This design was run with modified .lib files in place of the original ASAP7 PDK's. Gate delays, capacitances and power were changed (see the excerpt below), so these are not the results of the original ASAP7. The PDK's .lef, .gds and wire RC files are unchanged.

[src/rtl/priority_encoder.sv]
// ============================================================================
// Module   : priority_encoder
// Brief    : Registered N-to-$clog2(N) priority encoder. The most significant
//            set bit of A wins. The index and a valid flag are registered
//            on clk.
// Revision : 1.0 - initial release
// ============================================================================
`default_nettype none

module priority_encoder #(
  parameter  int N = 8,
  localparam int W = (N < 2) ? 1 : $clog2(N)
) (
  input  logic         clk,
  input  logic         rst_n,
  input  logic [N-1:0] A,
  output logic [W-1:0] O,
  output logic         valid
);

  logic [W-1:0] idx_d;
  logic         valid_d;
  logic [W-1:0] idx_q;
  logic         valid_q;

  // Ascending scan. Each later (higher) set bit overwrites the index, so the
  // MSB wins. An all-zero A leaves index 0 with valid low.
  always_comb begin
    idx_d   = '0;
    valid_d = 1'b0;
    for (int i = 0; i < N; i++) begin
      if (A[i]) begin
        idx_d   = W'(i);
        valid_d = 1'b1;
      end
    end
  end

  // Sample the encode result every cycle. Reset clears both outputs
  // immediately, without waiting for a clock edge.
  always_ff @(posedge clk or negedge rst_n) begin
    if (!rst_n) begin
      idx_q   <= '0;
      valid_q <= 1'b0;
    end else begin
      idx_q   <= idx_d;
      valid_q <= valid_d;
    end
  end

  assign O     = idx_q;
  assign valid = valid_q;

endmodule

`default_nettype wire

[config.mk]
export PLATFORM = asap7
export DESIGN_NAME = priority_encoder
export DESIGN_NICKNAME = d
export VERILOG_FILES = /design/src/rtl/priority_encoder.sv
export SDC_FILE = /design/constraint.sdc
export NUM_CORES = 1
export LEC_CHECK = 0
export BC_NLDM_LIB_FILES = /design/modified/asap7sc7p5t_AO_RVT_FF_nldm_211120.lib /design/modified/asap7sc7p5t_INVBUF_RVT_FF_nldm_220122.lib /design/modified/asap7sc7p5t_OA_RVT_FF_nldm_211120.lib /design/modified/asap7sc7p5t_SIMPLE_RVT_FF_nldm_211120.lib /design/modified/asap7sc7p5t_SEQ_RVT_FF_nldm_220123.lib
export BUFFER_PORTS_ARGS = -buffer_cell BUFx2_ASAP7_75t_R
export CAP_MARGIN = 20
export CORE_AREA = 1 1 5.1 5.3
export CORNER = BC
export CTS_CLUSTER_DIAMETER = 10
export DETAILED_ROUTE_END_ITERATION = 8
export DIE_AREA = 0 0 6.1 6.3
export SLEW_MARGIN = 30
export SYNTH_ARGS = -nofsm -noshare
export SYNTH_HDL_FRONTEND = slang
export SYNTH_SLANG_ARGS = --single-unit
[constraint.sdc]
# times in ps, capacitances in fF
create_clock -name clk -period 110 [get_ports clk]
set_input_delay 5.5 -clock clk [delete_from_list [all_inputs] [get_ports clk]]
set_output_delay 5.5 -clock clk [all_outputs]
set_load 10 [all_outputs]
[asap7_excerpts/config.mk]
# Some lines of asap7/config.mk
# The design's config.mk overrides what is set with ?=.
export DONT_USE_CELLS          = *x1p*_ASAP7* *xp*_ASAP7*
export DONT_USE_CELLS          += SDF* ICG*
export MIN_ROUTING_LAYER       ?= M2
export MIN_CLK_ROUTING_LAYER   ?= M4
export MAX_ROUTING_LAYER       ?= M7
[asap7_excerpts/tech.lef]
# Some lines of asap7/lef/asap7_tech_1x_201209.lef
LAYER M2
  TYPE ROUTING ;
  DIRECTION HORIZONTAL ;
  WIDTH 0.018 ;
  PITCH 0.045 0.036 ;
END M2
LAYER M3
  TYPE ROUTING ;
  DIRECTION VERTICAL ;
  PITCH 0.036 ;
  WIDTH 0.018 ;
END M3
LAYER M4
  TYPE ROUTING ;
  DIRECTION HORIZONTAL ;
  PITCH 0.048 ;
  WIDTH 0.024 ;
END M4
LAYER M5
  TYPE ROUTING ;
  DIRECTION VERTICAL ;
  PITCH 0.048 ;
  WIDTH 0.024 ;
END M5
LAYER M6
  TYPE ROUTING ;
  DIRECTION HORIZONTAL ;
  PITCH 0.064 ;
  WIDTH 0.032 ;
END M6
LAYER M7
  TYPE ROUTING ;
  DIRECTION VERTICAL ;
  PITCH 0.064 ;
  WIDTH 0.032 ;
  TYPE ROUTING ;
  DIRECTION VERTICAL ;
END M7
# Some lines of asap7/lef/asap7sc7p5t_28_R_1x_220121a.lef
SITE asap7sc7p5t
  CLASS CORE ;
  SIZE 0.054 BY 0.270 ;
END asap7sc7p5t
[asap7_excerpts/setRC.tcl]
# Some lines of asap7/setRC.tcl
# Resistance in kohm and capacitance in fF, per um of wire. Final timing uses extracted values instead.
set_layer_rc -layer M2 -resistance 4.62311E-02 -capacitance 1.84542E-01
set_layer_rc -layer M3 -resistance 3.63251E-02 -capacitance 1.53955E-01
set_layer_rc -layer M4 -resistance 2.03083E-02 -capacitance 1.89434E-01
set_layer_rc -layer M5 -resistance 1.93005E-02 -capacitance 1.71593E-01
set_layer_rc -layer M6 -resistance 1.18619E-02 -capacitance 1.76146E-01
set_layer_rc -layer M7 -resistance 1.25311E-02 -capacitance 1.47030E-01
set_wire_rc -signal -resistance 3.23151E-02 -capacitance 1.73323E-01
set_wire_rc -clock -resistance 5.13971E-02 -capacitance 1.44549E-01
[asap7_excerpts/modified/cells.lib]
/* Modified .lib (not the original ASAP7 values) */
/* An excerpt, not the whole library; the values are the modified ones that the flow read. It holds,
   for a selection of cell families, the type with the most total area after synthesis. It also
   covers part of the worst setup path after layout. Some of that path's arcs have their delay
   table, with only the index points near the path's slews and loads. The other tables are samples,
   cut to their first index points. All files have the units and conditions of the first. Everything
   else is left out. */
/* /design/modified/asap7sc7p5t_AO_RVT_FF_nldm_211120.lib (modified) */
library (asap7sc7p5t_AO_RVT_FF_nldm_211120) {
  delay_model : table_lookup;
  capacitive_load_unit (1,ff);
  leakage_power_unit : "1pW";
  time_unit : "1ps";
  voltage_unit : "1V";
  nom_voltage : 0.77;
  lu_table_template (delay_template_7x7_x1) {
    variable_1 : input_net_transition;
    variable_2 : total_output_net_capacitance;
  }
  cell (AO221x1_ASAP7_75t_R) {
    area : 0.1458;
    leakage_power () {
      value : 108.688;
    }
    pin (Y) {
      direction : output;
      function : "(A1 * A2) + (B1 * B2) + (C)";
      timing () {
        related_pin : "A1";
        timing_sense : positive_unate;
        timing_type : combinational;
        cell_rise (delay_template_7x7_x1) {
          index_1 ("5, 10");
          index_2 ("0.72, 1.44, 2.88");
          values ( \
            "25.4661, 28.7342, 34.3503", \
            "27.1784, 30.4508, 36.0836" \
          );
        }
      }
    }
    pin (A1) {
      direction : input;
      capacitance : 0.54013;
    }
    pin (A2) {
      direction : input;
      capacitance : 0.504918;
    }
    pin (B1) {
      direction : input;
      capacitance : 0.587548;
    }
    pin (B2) {
      direction : input;
      capacitance : 0.553714;
    }
    pin (C) {
      direction : input;
      capacitance : 0.550444;
    }
  }
}
/* /design/modified/asap7sc7p5t_INVBUF_RVT_FF_nldm_220122.lib (modified) */
library (asap7sc7p5t_INVBUF_RVT_FF_nldm_211120) {
  lu_table_template (delay_template_7x7_x1) {
    variable_1 : input_net_transition;
    variable_2 : total_output_net_capacitance;
  }
  power_lut_template (power_template_7x7_x1) {
    variable_1 : input_transition_time;
    variable_2 : total_output_net_capacitance;
  }
  cell (BUFx3_ASAP7_75t_R) {
    area : 0.08748;
    leakage_power () {
      value : 176.128;
    }
    pin (Y) {
      direction : output;
      function : "A";
    }
    pin (A) {
      direction : input;
      capacitance : 0.547875;
    }
  }
  cell (BUFx6f_ASAP7_75t_R) {
    area : 0.1458;
    pin (Y) {
      direction : output;
      function : "A";
      timing () {
        related_pin : "A";
        timing_sense : positive_unate;
        timing_type : combinational;
        cell_rise (delay_template_7x7_x1) {
          index_1 ("10, 20");
          index_2 ("5.76, 11.52");
          values ( \
            "18.7789, 22.5645", \
            "22.1001, 25.9021" \
          );
        }
      }
    }
    pin (A) {
      direction : input;
      capacitance : 1.0532;
    }
  }
  cell (INVx1_ASAP7_75t_R) {
    area : 0.04374;
    leakage_power () {
      value : 37.5086;
    }
    pin (Y) {
      direction : output;
      function : "!A";
      timing () {
        related_pin : "A";
        timing_sense : negative_unate;
        timing_type : combinational;
        cell_rise (delay_template_7x7_x1) {
          index_1 ("5, 10, 20");
          index_2 ("0.72, 1.44");
          values ( \
            "6.38359, 8.81087", \
            "8.20021, 10.8778", \
            "10.7711, 14.3277" \
          );
        }
      }
      internal_power () {
        related_pin : "A";
        rise_power (power_template_7x7_x1) {
          index_1 ("5, 10");
          index_2 ("0.72, 1.44, 2.88");
          values ( \
            "0.142064, 0.146313, 0.149799", \
            "0.136783, 0.13934, 0.141928" \
          );
        }
      }
    }
    pin (A) {
      direction : input;
      capacitance : 0.670042;
    }
  }
}
/* /design/modified/asap7sc7p5t_OA_RVT_FF_nldm_211120.lib (modified) */
library (asap7sc7p5t_OA_RVT_FF_nldm_211120) {
  lu_table_template (delay_template_7x7_x1) {
    variable_1 : input_net_transition;
    variable_2 : total_output_net_capacitance;
  }
  cell (OA21x2_ASAP7_75t_R) {
    area : 0.10206;
    leakage_power () {
      value : 170.486;
    }
    pin (Y) {
      direction : output;
      function : "(A1 * B) + (A2 * B)";
      timing () {
        related_pin : "A1";
        timing_sense : positive_unate;
        timing_type : combinational;
        cell_rise (delay_template_7x7_x1) {
          index_1 ("5, 10");
          index_2 ("1.44, 2.88, 5.76");
          values ( \
            "21.7765, 25.3, 31.3352", \
            "23.8113, 27.3356, 33.3662" \
          );
        }
      }
    }
    pin (A1) {
      direction : input;
      capacitance : 0.618357;
    }
    pin (A2) {
      direction : input;
      capacitance : 0.64849;
    }
    pin (B) {
      direction : input;
      capacitance : 0.636321;
    }
  }
}
/* /design/modified/asap7sc7p5t_SIMPLE_RVT_FF_nldm_211120.lib (modified) */
library (asap7sc7p5t_SIMPLE_RVT_FF_nldm_250407) {
  lu_table_template (delay_template_7x7) {
    variable_1 : input_net_transition;
    variable_2 : total_output_net_capacitance;
  }
  power_lut_template (power_template_7x7) {
    variable_1 : input_transition_time;
    variable_2 : total_output_net_capacitance;
  }
  cell (NOR2x1_ASAP7_75t_R) {
    area : 0.08748;
    cell_leakage_power : 97.7093;
    leakage_power () {
      value : 97.7093;
    }
    pin (Y) {
      direction : output;
      function : "(!A * !B)";
      timing () {
        related_pin : "A";
        timing_sense : negative_unate;
        timing_type : combinational;
        cell_rise (delay_template_7x7) {
          index_1 ("5, 10, 20");
          index_2 ("0.72, 1.44, 2.88");
          values ( \
            "11.0517, 14.1287, 20.1469", \
            "13.0369, 16.2121, 22.2603", \
            "15.5943, 19.3801, 26.1007" \
          );
        }
      }
      internal_power () {
        related_pin : "B";
        rise_power (power_template_7x7) {
          index_1 ("5, 10, 20");
          index_2 ("0.72, 1.44");
          values ( \
            "0.763438, 0.781081", \
            "0.743822, 0.758453", \
            "0.740356, 0.747779" \
          );
        }
      }
    }
    pin (A) {
      direction : input;
      capacitance : 1.00228;
    }
    pin (B) {
      direction : input;
      capacitance : 1.01585;
    }
  }
  cell (OR4x2_ASAP7_75t_R) {
    area : 0.11664;
    cell_leakage_power : 136.763;
    leakage_power () {
      value : 136.763;
    }
    pin (Y) {
      direction : output;
      function : "(A) + (B) + (C) + (D)";
      timing () {
        related_pin : "A";
        timing_sense : positive_unate;
        timing_type : combinational;
        cell_rise (delay_template_7x7) {
          index_1 ("5, 10");
          index_2 ("1.44, 2.88");
          values ( \
            "13.7282, 16.3624", \
            "15.57, 18.2033" \
          );
        }
      }
    }
    pin (A) {
      direction : input;
      capacitance : 0.512423;
    }
    pin (B) {
      direction : input;
      capacitance : 0.478897;
    }
    pin (C) {
      direction : input;
      capacitance : 0.477113;
    }
    pin (D) {
      direction : input;
      capacitance : 0.491178;
    }
  }
  cell (TIEHIx1_ASAP7_75t_R) {
    area : 0.04374;
    cell_leakage_power : 1.77293;
    leakage_power () {
      value : 1.77293;
    }
    pin (H) {
      direction : output;
      function : "1";
    }
  }
}
/* /design/modified/asap7sc7p5t_SEQ_RVT_FF_nldm_220123.lib (modified) */
library (asap7sc7p5t_SEQ_RVT_FF_nldm_220123) {
  lu_table_template (delay_template_7x7) {
    variable_1 : input_net_transition;
    variable_2 : total_output_net_capacitance;
  }
  power_lut_template (passive_power_template_7x1) {
    variable_1 : input_transition_time;
  }
  cell (DFFASRHQNx1_ASAP7_75t_R) {
    area : 0.37908;
    leakage_power () {
      value : 245.966;
    }
    pin (QN) {
      direction : output;
      function : "IQN";
      timing () {
        related_pin : "CLK";
        timing_sense : non_unate;
        timing_type : rising_edge;
        cell_fall (delay_template_7x7) {
          index_1 ("5, 10");
          index_2 ("0.72, 1.44");
          values ( \
            "42.0008, 46.5068", \
            "43.7628, 48.2746" \
          );
        }
      }
    }
    pin (CLK) {
      direction : input;
      capacitance : 0.538373;
      internal_power () {
        when : "(!D * !RESETN * !SETN * !QN)";
        rise_power (passive_power_template_7x1) {
          index_1 ("5, 10, 20");
          values ( \
            "0.30774, 0.303287, 0.298974" \
          );
        }
      }
    }
    pin (D) {
      direction : input;
      capacitance : 0.667069;
    }
    pin (RESETN) {
      direction : input;
      capacitance : 0.859113;
    }
    pin (SETN) {
      direction : input;
      capacitance : 1.24597;
    }
    ff (IQN,IQNN) {
      clear : "!SETN";
      clocked_on : "CLK";
      next_state : "!D";
      preset : "!RESETN";
    }
  }
}
Results with the modified .lib:
**Yosys cells after proc, flatten, opt, wreduce, memory -nomap -nowiden**

Cells that the tools add are included.

- Register bits: 4
- Input port bits: 10
- Output and inout port bits: 4
- Logic and storage cells: 17

- Muxes and demuxes: 15

Operator list:

| operator | number |
|---|---|
| $mux 3 | 6 |
| $mux 1 | 9 |

**Longest topological paths before layout**

- Word-level depth: 8
- Gate-level depth with buffers: 3

**Worst setup path after synthesis**

OpenSTA, ideal clock, no wires.

- Kind: input-to-reg
- Start point: input port A[5]
- End point: register valid_q, in the netlist valid
- Library setup time: 6.0 ps
- Data arrival time: 96.4 ps
- Setup slack: 7.6 ps
- Stages: 3
- Path through: OR4x2 OR5x1 BUFx3

- Longest elaborated chain between the ends: 3

Ends and longest elaborated chain:

| item | RTL line | text |
|---|---|---|
| start, declared | 16 | `input logic [N-1:0] A,` |
| $mux 1 (3 in series) | 32 | `if (A[i]) begin` |
| named net valid_d | 22 | `logic valid_d;` |
| end signal, assigned | 47 | `valid_q <= valid_d;` |
| end, declared | 24 | `logic valid_q;` |

The timed path passes the listed nets, and every way through them passes these cells.

**Worst setup path in the final report**

- Start point: register idx_q[1], in the netlist O[1]
- End point: output port O[1]

RTL lines:

| item | RTL line | text |
|---|---|---|
| start, declared | 23 | `logic [W-1:0] idx_q;` |
| start signal, assigned | 46 | `idx_q <= idx_d;` |
| end, declared | 17 | `output logic [W-1:0] O,` |

No word-level cell between the ends.

**Use of the excerpt's cells after synthesis**

Instances and area:

| cell type | number | total area (um^2) |
|---|---|---|
| DFFASRHQNx1 | 4 | 1.516 |
| INVx1 | 6 | 0.262 |
| NOR2x1 | 2 | 0.175 |
| AO221x1 | 1 | 0.146 |
| OR4x2 | 1 | 0.117 |
| OA21x2 | 1 | 0.102 |
| BUFx3 | 1 | 0.087 |
| TIEHIx1 | 1 | 0.044 |
| types not in the excerpt (3) | 3 | 0.292 |
| all cells | 20 | 2.741 |

**Slew, load and delay along the final worst setup path**

Extracted parasitics: loads include the wires, and delays are computed at the effective capacitance, not at the whole load.

- Kind: reg-to-output
- Launch clock arrival: 32.5 ps

Arc by arc:

| cell type | arc | edges | wire delay to the input (ps) | input transition (ps) | fanout | load capacitance (fF) | cell delay (ps) |
|---|---|---|---|---|---|---|---|
| DFFASRHQNx1 | CLK to QN | rise to fall | 0.0 | 9.2 | 1 | 0.69 | 43.3 |
| INVx1 | A to Y | fall to rise | 0.0 | 15.9 | 1 | 1.27 | 12.1 |
| BUFx6f | A to Y | rise to rise | 0.1 | 14.8 | 1 | 10.31 | 22.7 |

- Data arrival time: 112.0 ps
- Required time: 104.5 ps
- Setup slack: -7.5 ps

Results with the modified .lib:
==> flow_summary.ini <==
[cells_and_area]
num_antenna_cells = 0
drive_above_1_share_pct = 54.55
nFillCells = 91
final_cells = 74
final_common_cell = BUFx2
syn2layout_area_growth_pct = 103.2
mostFrequentLayoutCells = BUFx2 (17), INVx1 (6), DFFASRHQNx1 (4), TIEHIx1 (4), BUFx6f (4)
nNetsFinal = 56

[job]
drv_cap = 0

[floorplanning]
die_w_um = 6.100
die_height_um = 6.300
coreArea_sq_um = 16.40
start_util_pct = 16.71
dieArea_sq_um = 38.43
num_rows = 15
io_pins = 14

[setup_path]
critPathLaunchType = register
slowest_delay_ps = 43
critPathLaunch = O[1]
slowest_stage = DFFASRHQNx1
crit_path_max_fanout = 1
critical_path_class = reg -> out
crit_chain = INVx1 -> BUFx6f
cp.arrival_ps = 112
required_ps = 105
worstSetupEndpointType = output port

[timing]
fin_crit_ps = 117.5
max_slew_margin_pct = 94.00
period_share_pct = 106.8
report.final.slew_viol_count = 0
timing.fmax_mhz = 8509
worst_slew_pin_slew_ps = 19.20
rsz0062_at_grt = true
fin_ws_ps = -7.521
hold_violations = 0
setup_viol = 4

[global_route]
grt_max_degree = 5
grt_pass1_vias = 297
grt.total_usage_pct = 2.522
grt-ovfl-total = 0
grt_first_pass_wirelength_um = 103

[route]
wirelength_m2_um = 11
drtAntennaViolNets = 0
drt_iter0_drc = 0
totalWireLength_um = 65
wl_m4_um = 6
via_per_inst = 3.595
drt_pass1_iterations = 1
wl_per_cell_um = 0.8784
vias = 266
wl_m3_um = 34
drc = 0

[synth]
synth_top_area_share_pct = 55.32
synthCells = 20
synth_cell_types = 11
synth.area.top_cells = DFFASRHQNx1 (55%), INVx1 (9.6%), NOR2x1 (6.4%), AO221x1 (5.3%), OR4x2 (4.3%)
synth-seq-cells = 4
synth_top_area_cell = DFFASRHQNx1
seq_area_frac_synth_pct = 55.32
syn_avg_cell_area_sq_um = 0.1371
yosys_warnings = 1
syn-cell-area_sq_um = 2.741

[outcome]
status = finished, violations left
violations = setup timing

[power]
swShare_pct = 25.49
p_seq_share_pct = 29.9
vdd_ir_drop_max_mv = 5.298
pwr-share-comb_pct = 27.3
power_frac_clock_pct = 42.8
p_per_area_nw_per_um2 = 27910
intPower_uw = 115.8
p_leak_nw = 3.993
p_sw_uw = 39.63

[clocking]
root_buffer = BUFx2
cts.path.max_buffers = 2
cts_tree = built
clk_pin_slew_ps = 9
htreeDepth = 1
cts_buffers = 3
cts.sinks = 4

[placement]
pre_cts_ws_ps = 1.516
gp_congestion = 0.4573
dp_hpwl_um = 54.20
io_buffer_count = 13
dp.cells = 66

[min_path]
hold_start = A[1]
worst_hold_path_type = in -> reg
-- power groups by stage --
| stage | Sequential (mW) | Clock [mW] | Combinational [mW] |
|---|---|---|---|
| after floorplan | 0.0473 | 0 | 0.0160 |
| after global placement | 0.0473 | 0 | 0.0328 |
| after detailed placement | 0.0473 | 0 | 0.0330 |
| after CTS | 0.0465 | 0.0678 | 0.0425 |
| after global routing | 0.0465 | 0.0705 | 0.0438 |
| final | 0.0465 | 0.0665 | 0.0425 |
-- cells by family (layout without fill, tap and decap cells) --
logic type	count (synthesis)	after routing	synth area share, %
buffers and inverters	7	28	12.77
and+or+nand+nor	5	5	18.09
DFF	4	4	55.32
AOI/OAI and AO/OA	3	3	12.23
other	1	4	1.596
-- sequential cells by signal, indices dropped and copies added (netlist names) --
register / cells
O: 3
valid: 1
-- stage by stage --
stage          util, %  cell area (sq um)  hold WS (ps)  power [mW]  setup TNS, ps
4_1_cts          33.96              5.570         4.101      0.1568         -27.67
5_1_grt          33.96              5.570         3.655      0.1607         -44.75
2_1_floorplan        -              2.872        -13.94     0.06326              0
3_5_place_dp     28.62              4.695         8.855     0.08026              0
3_3_place_gp     28.62              4.695         8.893     0.08006              0
6_report         33.96              5.570         4.559      0.1555         -26.28
-- worst max-delay path: cells and delay by family (launching register included) --
family / cells / cell delay (ps)
buf+inv: 2 / 35
flops: 1 / 43
-- worst paths after layout --
| kind | end | slack (ps) | depth (start not counted) |
|---|---|---|---|
| setup / recovery | O[1] | -8 | 2 |
| hold / removal | valid | 5 | 2 |
| max in group asynchronous | valid | 85 | 4 |
| min in group asynchronous | O[1] | 12 | 4 |
-- timing repair --
item	CTS	global route
hold endpoints to repair	6	0
hold buffers	5	0
endpoints found under the setup margin	4	4
resized for setup	12	0
setup buffers	0	0
-- Yosys cell counts --
master,count
OA21x2,1
OR3x1,1
OR5x1,1
INVx1,6
AO21x1,1
BUFx3,1
NOR2x1,2
TIEHIx1,1
DFFASRHQNx1,4
OR4x2,1
AO221x1,1
-- routing by layer --
layer  GRT usage, %  up-vias  part of all wire, %
M7                0        -                    0
M6                0        0                    0
M5            4.026        0                   18
M4            2.064       15                  9.2
M3            5.126       19                   52
M2            1.337      125                   17
M1                -      107                    -
-- layout make-up --
cell class | count | area (sq um) | share of cell area (%)
Tie cell | 4 | 0.1750 | 3.141
Sequential cell | 4 | 1.516 | 27.23
Inverter | 6 | 0.2624 | 4.712
Timing Repair Buffer | 19 | 1.691 | 30.37
Tap cell | 30 | 0.8748 | 15.71
Multi-Input combinational cell | 8 | 0.8311 | 14.92
Clock buffer | 3 | 0.2187 | 3.927
(Power assumes the default switching activity.)
